This run uses the ASAP7 PDK with modified .lib files. The gates' delay, capacitance and power values were changed, so the results differ from those of the original ASAP7. The other PDK files (.lef, .gds, wire RC) are unchanged.

### src/rtl/pipe_ctrl.sv
// pipe_ctrl: pipeline stall/flush controller with multi-cycle multiply/divide tracking
module pipe_ctrl #(
  parameter int MUL_CYCLES = 4,
  parameter int DIV_CYCLES = 34
) (
  input  logic        clk,
  input  logic        rst,
  input  logic        stallreq_if,
  input  logic        stallreq_id,
  input  logic        ex_md_start,
  input  logic        ex_md_is_div,
  input  logic        stallreq_mem,
  input  logic        excp_req,
  input  logic [31:0] excp_vector,
  output logic [5:0]  stall,
  output logic        flush,
  output logic [31:0] new_pc,
  output logic        md_busy,
  output logic        md_done
);
  typedef enum logic [1:0] {IDLE, MD_BUSY, FLUSH} state_t;
  localparam logic [5:0] MUL_LOAD = 6'(MUL_CYCLES - 1);
  localparam logic [5:0] DIV_LOAD = 6'(DIV_CYCLES - 1);
  state_t      state, state_nxt;
  logic [5:0]  cnt, cnt_nxt;
  logic [31:0] vec, vec_nxt;
  logic        md_stall;
  // state, busy counter and redirect target registers
  always_ff @(posedge clk or posedge rst)
    if (rst) begin
      state <= IDLE;
      cnt   <= '0;
      vec   <= '0;
    end else begin
      state <= state_nxt;
      cnt   <= cnt_nxt;
      vec   <= vec_nxt;
    end
  // next state: an exception preempts everything, including an in-flight multiply/divide
  always_comb begin
    state_nxt = state;
    cnt_nxt   = cnt;
    vec_nxt   = vec;
    if (excp_req) begin
      state_nxt = FLUSH;
      cnt_nxt   = '0;
      vec_nxt   = excp_vector;
    end else begin
      case (state)
        IDLE: if (ex_md_start) begin
          state_nxt = MD_BUSY;
          cnt_nxt   = ex_md_is_div ? DIV_LOAD : MUL_LOAD;
        end
        MD_BUSY: if (cnt != '0) cnt_nxt = cnt - 6'd1;
                 else if (!stallreq_mem) state_nxt = IDLE;
        default: state_nxt = IDLE;
      endcase
    end
  end
  // outputs: stall priority chain, flush pulse and unit status
  always_comb begin
    md_stall = (state == IDLE && ex_md_start) || (state == MD_BUSY && cnt != '0);
    stall    = excp_req        ? 6'b000000 :
               state == FLUSH  ? 6'b000000 :
               stallreq_mem    ? 6'b011111 :
               md_stall        ? 6'b001111 :
               stallreq_id     ? 6'b000111 :
               stallreq_if     ? 6'b000011 : 6'b000000;
    flush    = state == FLUSH;
    new_pc   = flush ? vec : 32'h0;
    md_busy  = state == MD_BUSY;
    md_done  = md_busy && cnt == '0;
  end
endmodule

### config.mk
export PLATFORM = asap7
export DESIGN_NAME = pipe_ctrl
export DESIGN_NICKNAME = d
export VERILOG_FILES = /design/src/rtl/pipe_ctrl.sv
export SDC_FILE = /design/constraint.sdc
export NUM_CORES = 1
export LEC_CHECK = 0
export BC_NLDM_LIB_FILES = /design/modified/asap7sc7p5t_AO_RVT_FF_nldm_211120.lib /design/modified/asap7sc7p5t_INVBUF_RVT_FF_nldm_220122.lib /design/modified/asap7sc7p5t_OA_RVT_FF_nldm_211120.lib /design/modified/asap7sc7p5t_SIMPLE_RVT_FF_nldm_211120.lib /design/modified/asap7sc7p5t_SEQ_RVT_FF_nldm_220123.lib
export BUFFER_PORTS_ARGS = -buffer_cell BUFx2_ASAP7_75t_R
export CORE_ASPECT_RATIO = 0.6
export CORE_MARGIN = 1.5
export CORE_UTILIZATION = 56
export CORNER = BC
export CTS_CLUSTER_DIAMETER = 20
export DETAILED_ROUTE_END_ITERATION = 6
export GPL_TIMING_DRIVEN = 0
export PLACE_DENSITY_LB_ADDON = 0.1
export SYNTH_ARGS = -nofsm -noshare
export SYNTH_HDL_FRONTEND = slang
export SYNTH_SLANG_ARGS = --single-unit
### constraint.sdc
# times in ps, capacitances in fF
create_clock -name clk -period 600 [get_ports clk]
set_input_delay 120 -clock clk [delete_from_list [all_inputs] [get_ports clk]]
set_output_delay 120 -clock clk [all_outputs]
set_load 10 [all_outputs]
### asap7_excerpts/config.mk
# Some lines of asap7/config.mk
# A value set with ?= is a default, which the design's own settings replace.
export DONT_USE_CELLS          = *x1p*_ASAP7* *xp*_ASAP7*
export DONT_USE_CELLS          += SDF* ICG*
export PLACE_DENSITY ?= 0.60
export MIN_ROUTING_LAYER       ?= M2
export MIN_CLK_ROUTING_LAYER   ?= M4
export MAX_ROUTING_LAYER       ?= M7
### asap7_excerpts/tech.lef
# Some lines of asap7/lef/asap7_tech_1x_201209.lef
LAYER M1
  TYPE ROUTING ;
  DIRECTION VERTICAL ;
  PITCH 0.036 ;
  WIDTH 0.018 ;
END M1
LAYER M2
  TYPE ROUTING ;
  DIRECTION HORIZONTAL ;
  WIDTH 0.018 ;
  PITCH 0.045 0.036 ;
END M2
LAYER M3
  TYPE ROUTING ;
  DIRECTION VERTICAL ;
  PITCH 0.036 ;
  WIDTH 0.018 ;
END M3
LAYER M4
  TYPE ROUTING ;
  DIRECTION HORIZONTAL ;
  PITCH 0.048 ;
  WIDTH 0.024 ;
END M4
LAYER M5
  TYPE ROUTING ;
  DIRECTION VERTICAL ;
  PITCH 0.048 ;
  WIDTH 0.024 ;
END M5
LAYER M6
  TYPE ROUTING ;
  DIRECTION HORIZONTAL ;
  PITCH 0.064 ;
  WIDTH 0.032 ;
END M6
LAYER M7
  TYPE ROUTING ;
  DIRECTION VERTICAL ;
  PITCH 0.064 ;
  WIDTH 0.032 ;
  TYPE ROUTING ;
  DIRECTION VERTICAL ;
END M7
# Some lines of asap7/lef/asap7sc7p5t_28_R_1x_220121a.lef
SITE asap7sc7p5t
  CLASS CORE ;
  SIZE 0.054 BY 0.270 ;
END asap7sc7p5t
### asap7_excerpts/setRC.tcl
# Some lines of asap7/setRC.tcl
# kohm/um and fF/um, for estimates until the routed wires are extracted.
set_layer_rc -layer M2 -resistance 4.62311E-02 -capacitance 1.84542E-01
set_layer_rc -layer M3 -resistance 3.63251E-02 -capacitance 1.53955E-01
set_layer_rc -layer M4 -resistance 2.03083E-02 -capacitance 1.89434E-01
set_layer_rc -layer M5 -resistance 1.93005E-02 -capacitance 1.71593E-01
set_layer_rc -layer M6 -resistance 1.18619E-02 -capacitance 1.76146E-01
set_layer_rc -layer M7 -resistance 1.25311E-02 -capacitance 1.47030E-01
set_wire_rc -signal -resistance 3.23151E-02 -capacitance 1.73323E-01
set_wire_rc -clock -resistance 5.13971E-02 -capacitance 1.44549E-01
### asap7_excerpts/modified/cells.lib
/* modified .lib: these are not the original PDK's values */
/* An excerpt, not the whole library; the values are the modified ones that the flow read. It holds,
   for a selection of cell families, the type with the most total area after synthesis of run 1. It
   also covers part of the worst setup path after synthesis of run 1. Delay tables are given for
   some arcs of that path, cut to the rows and columns near its slews and loads. Of an arc's
   conditions, only those that set its delay on the path are kept. The other tables are samples, cut
   to their first index points. Units and nominal conditions, the same in each file, are given once.
   Other cells, attributes and tables are omitted. */
/* /design/modified/asap7sc7p5t_AO_RVT_FF_nldm_211120.lib (modified) */
library (asap7sc7p5t_AO_RVT_FF_nldm_211120) {
  delay_model : table_lookup;
  capacitive_load_unit (1,ff);
  leakage_power_unit : "1pW";
  time_unit : "1ps";
  voltage_unit : "1V";
  input_threshold_pct_fall : 50;
  input_threshold_pct_rise : 50;
  nom_voltage : 0.77;
  output_threshold_pct_fall : 50;
  output_threshold_pct_rise : 50;
  slew_lower_threshold_pct_fall : 10;
  slew_lower_threshold_pct_rise : 10;
  slew_upper_threshold_pct_fall : 90;
  slew_upper_threshold_pct_rise : 90;
  lu_table_template (delay_template_7x7_x1) {
    variable_1 : input_net_transition;
    variable_2 : total_output_net_capacitance;
  }
  cell (AOI211x1_ASAP7_75t_R) {
    area : 0.17496;
    leakage_power () {
      value : 37.5496;
    }
    pin (Y) {
      direction : output;
      function : "(!A1 * !B * !C) + (!A2 * !B * !C)";
      max_capacitance : 46.08;
      timing () {
        related_pin : "A1";
        timing_sense : negative_unate;
        timing_type : combinational;
        cell_rise (delay_template_7x7_x1) {
          index_1 ("5, 10");
          index_2 ("0.72, 1.44");
          values ( \
            "10.2042, 13.125", \
            "11.318, 14.2522" \
          );
        }
      }
    }
    pin (A1) {
      direction : input;
      capacitance : 0.842508;
      rise_capacitance : 0.834532;
      fall_capacitance : 0.842508;
    }
    pin (A2) {
      direction : input;
      capacitance : 0.91724;
      rise_capacitance : 0.902692;
      fall_capacitance : 0.91724;
    }
    pin (B) {
      direction : input;
      capacitance : 0.897067;
      rise_capacitance : 0.882061;
      fall_capacitance : 0.897067;
    }
    pin (C) {
      direction : input;
      capacitance : 0.974906;
      rise_capacitance : 0.974906;
      fall_capacitance : 0.973388;
    }
  }
}
/* /design/modified/asap7sc7p5t_INVBUF_RVT_FF_nldm_220122.lib (modified) */
library (asap7sc7p5t_INVBUF_RVT_FF_nldm_211120) {
  lu_table_template (delay_template_7x7_x1) {
    variable_1 : input_net_transition;
    variable_2 : total_output_net_capacitance;
  }
  cell (BUFx2_ASAP7_75t_R) {
    area : 0.0729;
    pin (Y) {
      direction : output;
      function : "A";
      max_capacitance : 92.16;
      timing () {
        related_pin : "A";
        timing_sense : positive_unate;
        timing_type : combinational;
        cell_rise (delay_template_7x7_x1) {
          index_1 ("10, 20, 40");
          index_2 ("2.88, 5.76, 11.52, 23.04");
          values ( \
            "25.5233, 31.8018, 43.6725, 67.006", \
            "29.6823, 35.9449, 47.8139, 71.164", \
            "35.4715, 41.7548, 53.737, 77.0973" \
          );
        }
      }
    }
    pin (A) {
      direction : input;
      capacitance : 0.444322;
      rise_capacitance : 0.444322;
      fall_capacitance : 0.444064;
    }
  }
  cell (BUFx3_ASAP7_75t_R) {
    area : 0.08748;
    leakage_power () {
      value : 79.5837;
    }
    pin (Y) {
      direction : output;
      function : "A";
      max_capacitance : 92.16;
      timing () {
        related_pin : "A";
        timing_sense : positive_unate;
        timing_type : combinational;
        cell_fall (delay_template_7x7_x1) {
          index_1 ("5, 10, 20");
          index_2 ("5.76, 11.52");
          values ( \
            "25.2482, 32.5887", \
            "27.7089, 35.0523", \
            "32.4299, 39.7929" \
          );
        }
      }
    }
    pin (A) {
      direction : input;
      capacitance : 0.534005;
      rise_capacitance : 0.533892;
      fall_capacitance : 0.534005;
    }
  }
  cell (BUFx6f_ASAP7_75t_R) {
    area : 0.1458;
    pin (Y) {
      direction : output;
      function : "A";
      max_capacitance : 184.32;
      timing () {
        related_pin : "A";
        timing_sense : positive_unate;
        timing_type : combinational;
        cell_rise (delay_template_7x7_x1) {
          index_1 ("10, 20");
          index_2 ("5.76, 11.52, 23.04");
          values ( \
            "22.1013, 26.5567, 34.808", \
            "26.0102, 30.4848, 38.7861" \
          );
        }
      }
    }
    pin (A) {
      direction : input;
      capacitance : 1.02653;
      rise_capacitance : 1.02653;
      fall_capacitance : 1.02381;
    }
  }
  cell (INVx1_ASAP7_75t_R) {
    area : 0.04374;
    leakage_power () {
      value : 19.8959;
    }
    pin (Y) {
      direction : output;
      function : "!A";
      max_capacitance : 46.08;
    }
    pin (A) {
      direction : input;
      capacitance : 0.74525;
      rise_capacitance : 0.745209;
      fall_capacitance : 0.74525;
    }
  }
  cell (INVx2_ASAP7_75t_R) {
    area : 0.05832;
    pin (Y) {
      direction : output;
      function : "!A";
      max_capacitance : 92.16;
      timing () {
        related_pin : "A";
        timing_sense : negative_unate;
        timing_type : combinational;
        cell_rise (delay_template_7x7_x1) {
          index_1 ("10, 20, 40");
          index_2 ("2.88, 5.76");
          values ( \
            "8.35868, 12.0838", \
            "11.0376, 15.5221", \
            "14.6521, 20.7369" \
          );
        }
      }
    }
    pin (A) {
      direction : input;
      capacitance : 1.43929;
      rise_capacitance : 1.43824;
      fall_capacitance : 1.43929;
    }
  }
}
/* /design/modified/asap7sc7p5t_OA_RVT_FF_nldm_211120.lib (modified) */
library (asap7sc7p5t_OA_RVT_FF_nldm_211120) {
  lu_table_template (delay_template_7x7_x1) {
    variable_1 : input_net_transition;
    variable_2 : total_output_net_capacitance;
  }
  power_lut_template (power_template_7x7_x1) {
    variable_1 : input_transition_time;
    variable_2 : total_output_net_capacitance;
  }
  cell (OA21x2_ASAP7_75t_R) {
    area : 0.10206;
    leakage_power () {
      value : 48.5411;
    }
    pin (Y) {
      direction : output;
      function : "(A1 * B) + (A2 * B)";
      max_capacitance : 92.16;
      timing () {
        related_pin : "B";
        timing_sense : positive_unate;
        timing_type : combinational;
        when : "(A1 * !A2)";
        cell_rise (delay_template_7x7_x1) {
          index_1 ("5, 10, 20");
          index_2 ("5.76, 11.52");
          values ( \
            "22.2242, 29.8624", \
            "23.1043, 30.7486", \
            "24.8254, 32.4694" \
          );
        }
      }
      internal_power () {
        related_pin : "B";
        when : "(!A1 * A2)";
        rise_power (power_template_7x7_x1) {
          index_1 ("5, 10, 20");
          index_2 ("1.44, 2.88, 5.76");
          values ( \
            "0.179091, 0.187379, 0.196615", \
            "0.174225, 0.181962, 0.191689", \
            "0.170302, 0.175839, 0.17925" \
          );
        }
      }
    }
    pin (A1) {
      direction : input;
      capacitance : 0.507053;
      rise_capacitance : 0.500298;
      fall_capacitance : 0.507053;
    }
    pin (A2) {
      direction : input;
      capacitance : 0.531762;
      rise_capacitance : 0.531762;
      fall_capacitance : 0.531705;
    }
    pin (B) {
      direction : input;
      capacitance : 0.521783;
      rise_capacitance : 0.521783;
      fall_capacitance : 0.515987;
    }
  }
}
/* /design/modified/asap7sc7p5t_SIMPLE_RVT_FF_nldm_211120.lib (modified) */
library (asap7sc7p5t_SIMPLE_RVT_FF_nldm_250407) {
  lu_table_template (delay_template_7x7) {
    variable_1 : input_net_transition;
    variable_2 : total_output_net_capacitance;
  }
  power_lut_template (power_template_7x7) {
    variable_1 : input_transition_time;
    variable_2 : total_output_net_capacitance;
  }
  cell (AND2x2_ASAP7_75t_R) {
    area : 0.08748;
    pin (Y) {
      direction : output;
      function : "(A * B)";
      max_capacitance : 92.16;
      timing () {
        related_pin : "A";
        timing_sense : positive_unate;
        timing_type : combinational;
        cell_rise (delay_template_7x7) {
          index_1 ("5, 10, 20");
          index_2 ("1.44, 2.88, 5.76");
          values ( \
            "18.0316, 21.1191, 26.4451", \
            "19.2351, 22.3197, 27.6387", \
            "21.3831, 24.484, 29.8188" \
          );
        }
      }
    }
    pin (A) {
      direction : input;
      capacitance : 0.616424;
      rise_capacitance : 0.616424;
      fall_capacitance : 0.604117;
    }
    pin (B) {
      direction : input;
      capacitance : 0.628942;
      rise_capacitance : 0.627992;
      fall_capacitance : 0.628942;
    }
  }
  cell (AND5x2_ASAP7_75t_R) {
    area : 0.2916;
    cell_leakage_power : 82.1754;
    leakage_power () {
      value : 82.1754;
    }
    pin (Y) {
      direction : output;
      function : "(A * B * C * D * E)";
      max_capacitance : 368.64;
    }
    pin (A) {
      direction : input;
      capacitance : 1.18443;
      rise_capacitance : 1.18078;
      fall_capacitance : 1.18443;
    }
    pin (B) {
      direction : input;
      capacitance : 1.13207;
      rise_capacitance : 1.13207;
      fall_capacitance : 1.09827;
    }
    pin (C) {
      direction : input;
      capacitance : 1.16673;
      rise_capacitance : 1.16673;
      fall_capacitance : 1.13263;
    }
    pin (D) {
      direction : input;
      capacitance : 1.13043;
      rise_capacitance : 1.13043;
      fall_capacitance : 1.09245;
    }
    pin (E) {
      direction : input;
      capacitance : 1.11765;
      rise_capacitance : 1.11765;
      fall_capacitance : 1.07964;
    }
  }
  cell (NAND2x1_ASAP7_75t_R) {
    area : 0.08748;
    cell_leakage_power : 40.1625;
    leakage_power () {
      value : 40.1625;
    }
    pin (Y) {
      direction : output;
      function : "(!A) + (!B)";
      max_capacitance : 46.08;
      timing () {
        related_pin : "A";
        timing_sense : negative_unate;
        timing_type : combinational;
        cell_rise (delay_template_7x7) {
          index_1 ("5, 10, 20");
          index_2 ("0.72, 1.44, 2.88");
          values ( \
            "12.4079, 15.6115, 21.8389", \
            "15.0304, 18.2531, 24.5229", \
            "19.6709, 23.5054, 30.0224" \
          );
        }
      }
    }
    pin (A) {
      direction : input;
      capacitance : 1.03582;
      rise_capacitance : 1.03582;
      fall_capacitance : 1.0035;
    }
    pin (B) {
      direction : input;
      capacitance : 1.03733;
      rise_capacitance : 1.03578;
      fall_capacitance : 1.03733;
    }
  }
  cell (NOR2x1_ASAP7_75t_R) {
    area : 0.08748;
    cell_leakage_power : 18.3492;
    leakage_power () {
      value : 18.3492;
    }
    pin (Y) {
      direction : output;
      function : "(!A * !B)";
      max_capacitance : 46.08;
      timing () {
        related_pin : "A";
        timing_sense : negative_unate;
        timing_type : combinational;
        cell_rise (delay_template_7x7) {
          index_1 ("5, 10, 20");
          index_2 ("0.72, 1.44");
          values ( \
            "6.45256, 8.24906", \
            "7.61158, 9.46542", \
            "9.10477, 11.3151" \
          );
        }
      }
      internal_power () {
        related_pin : "B";
        rise_power (power_template_7x7) {
          index_1 ("5, 10");
          index_2 ("0.72, 1.44, 2.88");
          values ( \
            "0.512844, 0.524696, 0.534228", \
            "0.499667, 0.509495, 0.522448" \
          );
        }
      }
    }
    pin (A) {
      direction : input;
      capacitance : 1.1657;
      rise_capacitance : 1.12644;
      fall_capacitance : 1.1657;
    }
    pin (B) {
      direction : input;
      capacitance : 1.18148;
      rise_capacitance : 1.18148;
      fall_capacitance : 1.17939;
    }
  }
  cell (OR3x1_ASAP7_75t_R) {
    area : 0.08748;
    cell_leakage_power : 33.4911;
    leakage_power () {
      value : 33.4911;
    }
    pin (Y) {
      direction : output;
      function : "(A) + (B) + (C)";
      max_capacitance : 46.08;
      timing () {
        related_pin : "A";
        timing_sense : positive_unate;
        timing_type : combinational;
        cell_rise (delay_template_7x7) {
          index_1 ("5, 10, 20");
          index_2 ("0.72, 1.44");
          values ( \
            "10.5847, 12.7901", \
            "12.0757, 14.2839", \
            "14.1124, 16.3524" \
          );
        }
      }
    }
    pin (A) {
      direction : input;
      capacitance : 0.496808;
      rise_capacitance : 0.496808;
      fall_capacitance : 0.495875;
    }
    pin (B) {
      direction : input;
      capacitance : 0.466022;
      rise_capacitance : 0.45711;
      fall_capacitance : 0.466022;
    }
    pin (C) {
      direction : input;
      capacitance : 0.491164;
      rise_capacitance : 0.481204;
      fall_capacitance : 0.491164;
    }
  }
  cell (TIEHIx1_ASAP7_75t_R) {
    area : 0.04374;
    cell_leakage_power : 0.406478;
    leakage_power () {
      value : 0.406478;
    }
    pin (H) {
      direction : output;
      function : "1";
    }
  }
}
/* /design/modified/asap7sc7p5t_SEQ_RVT_FF_nldm_220123.lib (modified) */
library (asap7sc7p5t_SEQ_RVT_FF_nldm_220123) {
  lu_table_template (delay_template_7x7) {
    variable_1 : input_net_transition;
    variable_2 : total_output_net_capacitance;
  }
  power_lut_template (passive_power_template_7x1) {
    variable_1 : input_transition_time;
  }
  cell (DFFASRHQNx1_ASAP7_75t_R) {
    area : 0.37908;
    leakage_power () {
      value : 95.3355;
    }
    pin (QN) {
      direction : output;
      function : "IQN";
      max_capacitance : 46.08;
      timing () {
        related_pin : "CLK";
        timing_sense : non_unate;
        timing_type : rising_edge;
        cell_rise (delay_template_7x7) {
          index_1 ("5, 10");
          index_2 ("0.72, 1.44");
          values ( \
            "40.6383, 44.5234", \
            "42.3049, 46.2011" \
          );
        }
      }
    }
    pin (CLK) {
      direction : input;
      capacitance : 0.362269;
      rise_capacitance : 0.362269;
      fall_capacitance : 0.36213;
      internal_power () {
        when : "(!D * !RESETN * !SETN * !QN)";
        rise_power (passive_power_template_7x1) {
          index_1 ("5, 10, 20");
          values ( \
            "0.30105, 0.296694, 0.292475" \
          );
        }
      }
    }
    pin (D) {
      direction : input;
      capacitance : 0.448869;
      rise_capacitance : 0.448869;
      fall_capacitance : 0.446768;
    }
    pin (RESETN) {
      direction : input;
      capacitance : 0.578094;
      rise_capacitance : 0.578094;
      fall_capacitance : 0.576218;
    }
    pin (SETN) {
      direction : input;
      capacitance : 0.838411;
      rise_capacitance : 0.836719;
      fall_capacitance : 0.838411;
    }
    ff (IQN,IQNN) {
      clear : "!SETN";
      clocked_on : "CLK";
      next_state : "!D";
      preset : "!RESETN";
    }
  }
}
The following results are with the modified .lib, not the original.
### Yosys cells after proc, flatten, opt, wreduce, memory -nomap -nowiden

Index checks and enable logic that the tools add are counted.

* flip-flop bits (word level): 40
* bits of input ports: 40

* add/sub/neg operators: 1
* equal/unequal tests: 6
* multiplexer cells: 17
* reductions and logical operators: 10

Operators by type and width (number)
* $mux W32: 1
* $mux W6: 4
* $mux W5: 3
* $pmux W6 S2: 1
* $mux W2: 5
* $ne A3 B3 Y1 const B: 3
* $logic_not A6 Y1: 1
* $reduce_and A3 Y1: 2
* $reduce_bool A6 Y1: 1
* $sub A6 B1 Y6 const B: 1
* $mux W4: 1
* $pmux W2 S2: 1
* $logic_and A1 B1 Y1: 3
* $mux W3: 1
* $ne A3 B2 Y1 const B: 1
* $reduce_bool A3 Y1: 1
* $eq A2 B1 Y1 const B: 1
* $eq A2 B2 Y1 const B: 1
* $logic_not A2 Y1: 1
* $logic_or A1 B1 Y1: 1

### Depth between registers and ports, before layout

Gate-level depths: netlist of run 1.

* depth after elaboration: 7
* depth in mapped cells: 6
* mapped depth without buffers: 4

### Worst setup path before layout of run 1

Ideal clock, no wire load.

* path kind: input port to output port
* from: input port excp_req
* to: output port stall[1]
* data arrival time: 285.5 ps
* data required time: 480.0 ps
* path slack: 194.5 ps
* stages: 6
* buffers on the path: 3
* cell sequence: BUFx3 -> INVx2 -> BUFx6f -> AND2x2 -> OA21x2 -> BUFx2

* cells in the longest elaborated chain, start to end: 1

Ends and longest elaborated chain
* start: declaration: RTL line 13 `input logic excp_req,`
* $mux W5: RTL line 63 `stall = excp_req ? 6'b000000 :`
* end: declaration: RTL line 15 `output logic [5:0] stall,`

No other way between the ends.

### Final worst setup path of run 1

* from: register cnt[0]
* to: output port stall[1]

* cells in the longest elaborated chain, start to end: 7

Ends and longest elaborated chain
* start: declaration: RTL line 25 `logic [5:0] cnt, cnt_nxt;`
* start signal: assignment: RTL line 36 `cnt <= cnt_nxt;`
* $reduce_bool A6 Y1: RTL line 62 `md_stall = (state == IDLE && ex_md_start) || (state == MD_BUSY && cnt != '0);`
* $logic_and A1 B1 Y1: RTL line 62
* $logic_or A1 B1 Y1: RTL line 62
* $mux W4: RTL line 66 `md_stall ? 6'b001111 :`
* $mux W5: RTL line 65 `stallreq_mem ? 6'b011111 :`
* $mux W5: RTL line 64 `state == FLUSH ? 6'b000000 :`
* $mux W5: RTL line 63

No other way between the ends.

### Cells and area after synthesis of run 1, for the excerpt's cell types

Cells by type
* DFFASRHQNx1: number 40, total area 15.163 sq um
* OA21x2: number 37, total area 3.776 sq um
* NOR2x1: number 36, total area 3.149 sq um
* NAND2x1: number 33, total area 2.887 sq um
* AOI211x1: number 3, total area 0.525 sq um
* BUFx3: number 6, total area 0.525 sq um
* BUFx2: number 7, total area 0.510 sq um
* BUFx6f: number 3, total area 0.437 sq um
* OR3x1: number 4, total area 0.350 sq um
* INVx1: number 7, total area 0.306 sq um
* AND5x2: number 1, total area 0.292 sq um
* AND2x2: number 2, total area 0.175 sq um
* INVx2: number 1, total area 0.058 sq um
* TIEHIx1: number 1, total area 0.044 sq um
* other types (16): number 24, total area 2.814 sq um
* total: number 205, total area 31.012 sq um

### Slew, load and delay along the worst setup path after synthesis of run 1

Ideal clock, no wire load.

* path kind: input port to output port
* input arrival: 120.0 ps

Arc by arc
* BUFx3: arc A to Y, edges fall to fall, input transition 0.0 ps, fanout 9, load capacitance 8.19 fF, arc delay 25.9 ps
* INVx2: arc A to Y, edges fall to rise, input transition 25.4 ps, fanout 6, load capacitance 3.70 fF, arc delay 13.4 ps
* BUFx6f: arc A to Y, edges rise to rise, input transition 16.6 ps, fanout 10, load capacitance 8.33 fF, arc delay 26.7 ps
* AND2x2: arc A to Y, edges rise to rise, input transition 18.2 ps, fanout 3, load capacitance 1.57 fF, arc delay 21.3 ps
* OA21x2: arc B to Y, edges rise to rise, input transition 11.8 ps, fanout 2, load capacitance 10.44 fF, arc delay 29.6 ps
* BUFx2: arc A to Y, edges rise to rise, input transition 33.4 ps, fanout 1, load capacitance 10.00 fF, arc delay 48.6 ps

* data arrival time: 285.5 ps
* data required time: 480.0 ps
* path slack: 194.5 ps

The following results are with the modified .lib, not the original.
==> key figures, run 1 <==
Cells and area
  • Diode count: 0
  • Final-layout fill cell count: ~280
  • Proportion of layout cells with a drive suffix above 1: a little under half
  • Design area: 40.3 um2
  • Area added between synthesis and finish: 30.1%
  • Number of nets in the layout: 369
  • Post-layout util: about four fifths

STA
  • Final Setup Violations: 0
  • RSZ-0062 raised after global routing: no
  • Minimum clock period: roughly 420 ps
  • Top achievable clock speed: between 2000 and 2500 MHz
  • Slew margin rel.: between 40 and 50%
  • Final hold violation count: 0
  • Final Skew: ~3.4 ps
  • Worst slew pin tran: approximately 180 ps
  • Slew Limit Fails: 0
  • Period utilisation layout: 70.0%
  • Post-Route Setup TNS: 0 ps

Flow run
  • Max-Cap Viols: 0

Yosys
  • Largest cells by area after synthesis: DFFASRHQNx1 (49%), OA21x2 (12%), NOR2x1 (10%), NAND2x1 (9.3%), AOI211x1 (1.7%)
  • Post-synth top cells: DFFASRHQNx1 (40), OA21x2 (37), NOR2x1 (36), NAND2x1 (33)
  • Post-synthesis sequential area ratio: about half
  • Seq cells post-synth: 40
  • Syn Area/Cell: 0.151 um2
  • Ys flop type: DFFASRHQNx1
  • Count leader, synth: DFFASRHQNx1
  • Synth Instances: 205
  • Biggest area consumer among synthesized cells: DFFASRHQNx1
  • Synth unique cells: 30
  • Top cell type's share of synthesized area: between 40% and 50%
  • Ys async rst share: 100%
  • Synth warn: 1
  • Mapped cell area: 31.0 um2

Routing
  • Routed via count: between 2000 and 2500
  • DRT Pass-1 Iters: 2
  • Initial DRC count: 18
  • DR vias/cell: between 6 and 7
  • Drt wl/cell: between 1.5 and 2 um
  • Antenna viol nets, final: 0
  • DRC: 0
  • DRT Wirelength: between 600 and 700 um

GRT
  • Pin count of the biggest net entering global routing: between 40 and 50
  • First-pass GRT wire length: between 1000 and 1500 um
  • Grt ovf: 0
  • Overall Global Routing Usage: 7.39%
  • Vias in the first global route: 2158

Place
  • HPWL Detailed: around 530 um
  • Port Buffers: slightly below 80
  • Final GP Congestion: roughly 0.53
  • Post-DP Area: roughly 40 um2

Die
  • Die ar.: approximately 110 um2
  • Num rows: 20
  • Die H: 8.76 um
  • Die extent in x: about 13 um
  • Starting Density: 60.1%
  • Ports: around 80
  • Core ar.: between 50 and 60 um2

Pwr
  • Leak pwr: between 10 and 15 nW
  • Power per Cell Area: 5450 mW/mm2
  • VDD IR-drop max: between 2 and 2.5 mV

CTS
  • Root Driver: BUFx2
  • H-Tree Depth: 2
  • Total clock sinks: 40
  • Clock Tree Buf Depth: 2
  • Total CTS buffers: 5
  • CTS clk-pin slew, worst paths: between 30 and 40 ps
  • Clk Latency, worst-skew pair: between 50 and 60 ps
  • CTS tree: done
  • Post-CTS Setup Bufs: 0
  • Cts-stage hold buffer count: 0
  • Post_cts resized: 0

Critical path
  • Largest delay contributor family on the critical path: simple AND/OR/NAND/NOR gates
  • CP Data Arrival Time: approximately 300 ps
  • Crit-path max cell delay: about 64 ps
  • Worst EP required: about 480 ps
  • Critical Path End Type: output port
  • Crit path max-delay cell type: DFFASRHQNx1
  • Critical path fanouts, max: 9
  • Worst Path Buf+Inv: 2
  • CP Launch Type: flop
  • Cell mode on critical path: BUFx2
  • Cell Chain, Critical Path: AND5x2 > AND3x4 > NOR2x1 > OA21x2 > BUFx2 > BUFx2
  • Setup CP Type: reg -> out

Worst hold path
  • HP Class: reg -> reg

Status
  • Status: complete, no violations
==> logic make-up (layout without fill, tap and decap cells) <==
logic type	count (synthesis)	count (layout)	synth area share, %
other	2	41	0.282
buffers and inverters	25	111	6.16
AOI/OAI and AO/OA	48	48	17.1
DFF	40	40	48.9
and+or+nand+nor	90	90	27.6
==> path summary, 6_finish.rpt <==
| check | start | to | slack, ps | cells after the start |
|---|---|---|---|---|
| hold reg to reg | vec[1] | vec[1] | 58 | 2 |
| max in group asynchronous | rst | vec[24] | 459 | 2 |
| hold / removal | vec[1] | vec[1] | 58 | 2 |
| min in group asynchronous | rst | vec[4] | 104 | 2 |
| setup reg to reg | cnt[0] | cnt[1] | 396 | 4 |
| setup / recovery | cnt[0] | stall[1] | 180 | 6 |
==> placed cells by master, fill, tap and decap left out, drive strengths merged <==
cell type	netlist	layout
TIEHI	1	40
AO32	1	1
AND2	2	2
NOR3	3	3
AND3	4	4
AO22	1	1
DFFASRHQN	40	40
AO21	2	2
OA211	1	1
OR3	4	4
NOR2	36	36
OR5	1	1
AOI211	3	3
OA31	1	1
AND5	2	2
BUF	16	101
TIELO	1	1
INV	9	10
NAND2	34	34
OAI21	2	2
OR2	2	2
OA21	37	37
AND4	2	2
==> state kept, by name (all words and copies together), names as in the netlist <==
name / cells
state: 2
vec: 32
cnt: 6
==> per-stage QoR <==
step | std cells | hold WS (ps) | power (mW) | setup slack, ps
after global placement | 362 | 55.4 | 0.168 | 186
after CTS | 370 | 57.7 | 0.220 | 180
after global routing | 370 | 59.4 | 0.226 | 170
after detailed placement | 362 | 55.8 | 0.169 | 185
final | 370 | 57.9 | 0.220 | 180
after floorplan | 244 | 54.0 | 0.151 | 194
==> routing by layer <==
layer	part of all wire [%]	wire, um	GRT usage (%)
M4	17	111	4.59
M5	6.3	41	3.36
M3	38	252	11.9
M2	38	249	17.0
M7	0	0	0
M6	0	0	0
==> cell type report <==
class                           instances  area, um2  area share (%)
Tap cell                               40       1.17            2.89
Tie cell                               41       1.79            4.45
Multi-Input combinational cell        138       13.9            34.3
Sequential cell                        40       15.2            37.6
Inverter                                9      0.437            1.08
Clock buffer                            7      0.714            1.77
Timing Repair Buffer                   78       5.69            14.1
Buffer                                 16       1.47            3.65
Clock inverter                          1     0.0583           0.145
==> report_power, final <==
group / total (mW) / switching (mW) / internal [mW]
Clock: 0.0533 / 0.0260 / 0.0273
Combinational: 0.0782 / 0.0514 / 0.0268
Sequential: 0.0883 / 0.00766 / 0.0806
==> tightest hold or removal path, cell delays in order, from the launching register on <==
cell         delay [ps]
DFFASRHQNx1          51
NAND2x1              11
OA21x2               12
(Power assumes the default switching activity.)
==> run 2, diff against run 1 <==
Settings changed: CORE_UTILIZATION 56 to 52.
Clock period 600 ps to 430 ps, I/O delays scaled along.
The following results are with the modified .lib, not the original.
==> run 2 against run 1 <==
Against the previous run:
- core utilization is 6.6 points lower
- die area rose by 5.4%
- clock skew increased by 0.55 ps
- sequential share of layout area is the same
- total power increased by 38%
- hold slack worse by 14 ps
- combinational power rose by 39%
- design area unchanged
- register-to-register slack lost 170 ps
- critical path depth unchanged
- clock power is 32% higher
- via count is 0.31% higher
==> key figures, run 2 (synthesis results as in run 1) <==
Status
  • Status: complete, no violations

GRT
  • First-pass GRT wire length: 1010 um
  • Pin count of the biggest net entering global routing: just over 40
  • Grt ovf: 0
  • Overall Global Routing Usage: under 10%
  • Vias in the first global route: around 2200

CTS
  • Post-CTS Setup Bufs: 0
  • CTS tree: done
  • Post_cts resized: 0
  • Cts-stage hold buffer count: 0
  • Total CTS buffers: 5
  • Total clock sinks: 40
  • Clock Tree Buf Depth: 2
  • CTS clk-pin slew, worst paths: approximately 31 ps
  • H-Tree Depth: 2
  • Clk Latency, worst-skew pair: 56 ps
  • Root Driver: BUFx2

Critical path
  • CP Data Arrival Time: between 200 and 300 ps
  • Cell mode on critical path: BUFx2
  • Crit path max-delay cell type: DFFASRHQNx1
  • Setup CP Type: reg -> out
  • WP depth: 6
  • Critical path fanouts, max: 9
  • Cell Chain, Critical Path: AND5x2 > AND3x4 > NOR2x1 > OA21x2 > BUFx2 > BUFx2
  • Crit-path max cell delay: 64 ps
  • Critical Path End Type: output port
  • Worst EP required: between 300 and 400 ps
  • Largest delay contributor family on the critical path: simple AND/OR/NAND/NOR gates
  • CP Launch Type: flop
  • Worst Path Buf+Inv: 2
  • Worst reg2reg path depth: 4

Place
  • Final GP Congestion: 0.534
  • Place WS: roughly 86 ps
  • Dpl cells: approximately 360
  • Port Buffers: 78
  • HPWL Detailed: slightly above 500 um
  • Post-DP Area: roughly 40 um2

Die
  • Num rows: 21
  • Die extent in x: 13.0 um
  • Ports: 81
  • Starting Density: a little under three fifths
  • Die H: about 9 um
  • Core ar.: 56.3 um2
  • Die ar.: about 120 um2

Pwr
  • Overall power: approximately 0.30 mW
  • VDD IR-drop max: between 3 and 4 mV
  • Power per Cell Area: about 7500 mW/mm2
  • Leak pwr: around 10 nW

Cells and area
  • Proportion of layout cells with a drive suffix above 1: 45.3%
  • Max reg flops: 32
  • Most frequent cells in the layout: BUFx2 (90), DFFASRHQNx1 (40), TIEHIx1 (40)
  • Diode count: 0
  • Final Non-Filler Cells: about 370
  • Number of nets in the layout: 369
  • Area added between synthesis and finish: 30.1%
  • Reg with most FFs: vec
  • Design area: 40.3 um2
  • Sequential Area: 15.2 um2
  • Multi-input gate area: roughly 14 um2
  • Final-layout fill cell count: 328
  • Commonest non-fill, non-tap cell in the layout: BUFx2
  • Regs by FF count: vec x32, cnt x6, state x2
  • Post-layout util: a little under three quarters

STA
  • Final worst slack: approximately 46 ps
  • Slew Limit Fails: 0
  • Post-Route Setup TNS: 0 ps
  • Final Setup Violations: 0
  • Final hold violation count: 0
  • Final Skew: 3.94 ps
  • Top achievable clock speed: around 2600 MHz
  • Period utilisation layout: between 80% and 90%
  • Worst slew pin tran: ~180 ps
  • Minimum clock period: about 380 ps
  • RSZ-0062 raised after global routing: no
  • Slew margin rel.: 43.6%
  • Worst hold slack: roughly 44 ps

Routing
  • WL M2: 242 um
  • DR vias/cell: just over 6
  • Routed via count: approximately 2300
  • Wire length on M4: between 90 and 100 um
  • DRT Wirelength: between 600 and 700 um
  • Drt wl/cell: between 1.5 and 2 um
  • DRC: 0
  • Initial DRC count: between 40 and 50
  • Max layer used: M5
  • WL M3: approximately 270 um
  • DRT Pass-1 Iters: 3
  • Antenna viol nets, final: 0

Flow run
  • Max-Cap Viols: 0

Worst hold path
  • Hold Crit Depth: 2
  • HP Class: in -> reg
## run 2: changes by cell type in the layout (fill, tap and decap cells not counted), sizes merged
cell | before | now
INV | 10 | 9
## run 2: path summary, 6_finish.rpt
path	endpoint	from	slack, ps
min	vec[29]	excp_vector[29]	44
max	stall[1]	cnt[0]	46
min reg2reg	vec[1]	vec[1]	57
min in group asynchronous	vec[19]	rst	74
max reg2reg	cnt[1]	cnt[0]	225
max in group asynchronous	vec[25]	rst	324
## run 2: layout make-up
class	instances	share of cell area (%)
Inverter	9	1.08
Clock buffer	7	1.77
Tap cell	42	3.04
Multi-Input combinational cell	138	34.3
Sequential cell	40	37.6
Tie cell	41	4.45
Buffer	16	3.65
Timing Repair Buffer	78	14.1
## run 2: power by group
part           internal, mW  switching [mW]  total (mW)
clock                0.0372          0.0332      0.0704
sequential            0.113          0.0107       0.123
combinational        0.0375          0.0716       0.109
## run 2: routing by layer
layer | GRT usage, % | up-vias
M6 | 0 | 0
M5 | 2.75 | 0
M7 | 0 | -
M2 | 15.6 | 1171
M4 | 3.56 | 44
M1 | - | 873
M3 | 12.1 | 199
==> run 3, diff against run 2 <==
Settings changed: CORE_UTILIZATION 52 to 40, PLACE_DENSITY set to 0.66, PLACE_DENSITY_LB_ADDON 0.1 to not set, TNS_END_PERCENT set to 1.
The following results are with the modified .lib, not the original.
==> run 3 against run 2 <==
Against the previous run:
- die area grew 21%
- core utilization shrank 17 points
- flip-flop and latch count is the same
- sequential power is essentially flat
- fmax shrank 0.84%
==> key figures, run 3 (synthesis results as in run 1) <==
Status
  • Status: complete, no violations

Critical path
  • Setup CP Type: reg -> out
  • Critical path capture point: stall[1]
  • Critical path fanouts, max: 9
  • CP Launch Type: flop
  • Critical Path End Type: output port
  • Worst EP required: ~340 ps
  • Worst reg2reg path depth: 4
  • CP Data Arrival Time: between 300 and 400 ps
  • R2r setup slk: between 200 and 250 ps
  • Reg-to-reg critical path startpoint: cnt[1]
  • RR Endpoint: cnt[1]
  • Setup crit start: cnt[0]

CTS
  • Post_cts resized: 0
  • CTS clk-pin slew, worst paths: about 23 ps
  • Cts-stage hold buffer count: 0
  • H-Tree Depth: 2
  • Total clock sinks: 40
  • Post-CTS Setup Bufs: 0
  • Total CTS buffers: 5
  • Root Driver: BUFx4
  • CTS tree: done
  • Clock Tree Buf Depth: 2
  • Clk Latency, worst-skew pair: ~62 ps

STA
  • Final worst slack: between 40 and 50 ps
  • Final Skew: between 3 and 4 ps
  • Worst slew pin tran: 195 ps
  • Minimum clock period: ~390 ps
  • Period utilisation layout: 90.0%
  • Worst hold slack: about 38 ps
  • Final hold violation count: 0
  • RSZ-0062 raised after global routing: no
  • Post-Route Setup TNS: 0 ps
  • Final Setup Violations: 0
  • Slew Limit Fails: 0
  • Top achievable clock speed: between 2000 and 3000 MHz
  • Slew margin rel.: between 30% and 40%

Routing
  • DRT Pass-1 Iters: 3
  • DRC: 0
  • DRT Wirelength: between 600 and 700 um
  • Initial DRC count: 88
  • Routed via count: ~2300
  • DR vias/cell: 6.04
  • Drt wl/cell: about 1.8 um
  • Antenna viol nets, final: 0

Die
  • Die ar.: 141 um2
  • Die H: 9.82 um
  • Ports: 81
  • Die extent in x: approximately 14 um
  • Starting Density: between 40% and 50%
  • Core ar.: around 73 um2
  • Num rows: 24

Place
  • HPWL Detailed: about 540 um
  • Place WS: about 84 ps
  • Dpl cells: 370
  • Final GP Congestion: between 0.5 and 0.6
  • Post-DP Area: approximately 40 um2
  • Port Buffers: 78

GRT
  • Overall Global Routing Usage: between 5 and 6%
  • Pin count of the biggest net entering global routing: 41
  • Vias in the first global route: 2131
  • Grt ovf: 0
  • First-pass GRT wire length: 1080 um

Pwr
  • Overall power: 0.299 mW
  • Power per Cell Area: about 7400 mW/mm2
  • Leak pwr: approximately 10 nW
  • VDD IR-drop max: between 2 and 2.5 mV

Cells and area
  • Max reg flops: 32
  • Reg with most FFs: vec
  • Most frequent cells in the layout: BUFx2 (85), DFFASRHQNx1 (40), TIEHIx1 (40)
  • Final Non-Filler Cells: 377
  • Area added between synthesis and finish: 30.4%
  • Proportion of layout cells with a drive suffix above 1: 45.3%
  • Number of nets in the layout: 369
  • Post-layout util: between 50 and 60%
  • Design area: between 40 and 50 um2
  • Commonest non-fill, non-tap cell in the layout: BUFx2
  • Regs by FF count: vec x32, cnt x6, state x2
  • Diode count: 0

Flow run
  • Max-Cap Viols: 0

Worst hold path
  • Hold Crit Start: excp_vector[18]
  • HP Class: in -> reg
==> run 3: worst max-delay path, stage by stage (launching register included) <==
cell	delay, ps
DFFASRHQNx1	62
AND5x2	50
AND3x4	35
NOR2x1	12
OA21x2	19
BUFx2	19
BUFx2	38
==> run 3: report_power, final <==
part | switching, mW | internal (mW) | total, mW
logic | 0.0719 | 0.0374 | 0.109
registers | 0.0107 | 0.113 | 0.123
clock network | 0.0366 | 0.0298 | 0.0664
total | 0.119 | 0.180 | 0.299
==> run 3: worst min-delay path by stage <==
stage / cells past startpoint / slack (ps) / to
after floorplan: 2 / 54 / vec[0]
after detailed placement: 2 / 56 / vec[29]
final: 2 / 38 / vec[18]
after global placement: 2 / 56 / vec[2]
after CTS: 2 / 37 / vec[19]
after global routing: 2 / 35 / vec[18]
==> run 3: per-layer routing <==
layer / up-vias / track usage [%] / routed length, um
M7: - / 0 / 0
M6: 0 / 0 / 0
M2: 1211 / 15.3 / 314
M3: 150 / 9.16 / 261
M4: 43 / 3.09 / 78
M5: 0 / 2.08 / 36
M1: 873 / - / -
==> run 3: final cells by class <==
cell class | count | area (um2)
fill | 398 | 33.1
sequential | 40 | 15.2
multi-input combinational | 138 | 13.9
timing repair buffer | 78 | 5.69
tie | 41 | 1.79
buffer | 16 | 1.47
tap | 48 | 1.40
clock buffer | 5 | 0.510
inverter | 9 | 0.437
clock inverter | 2 | 0.117
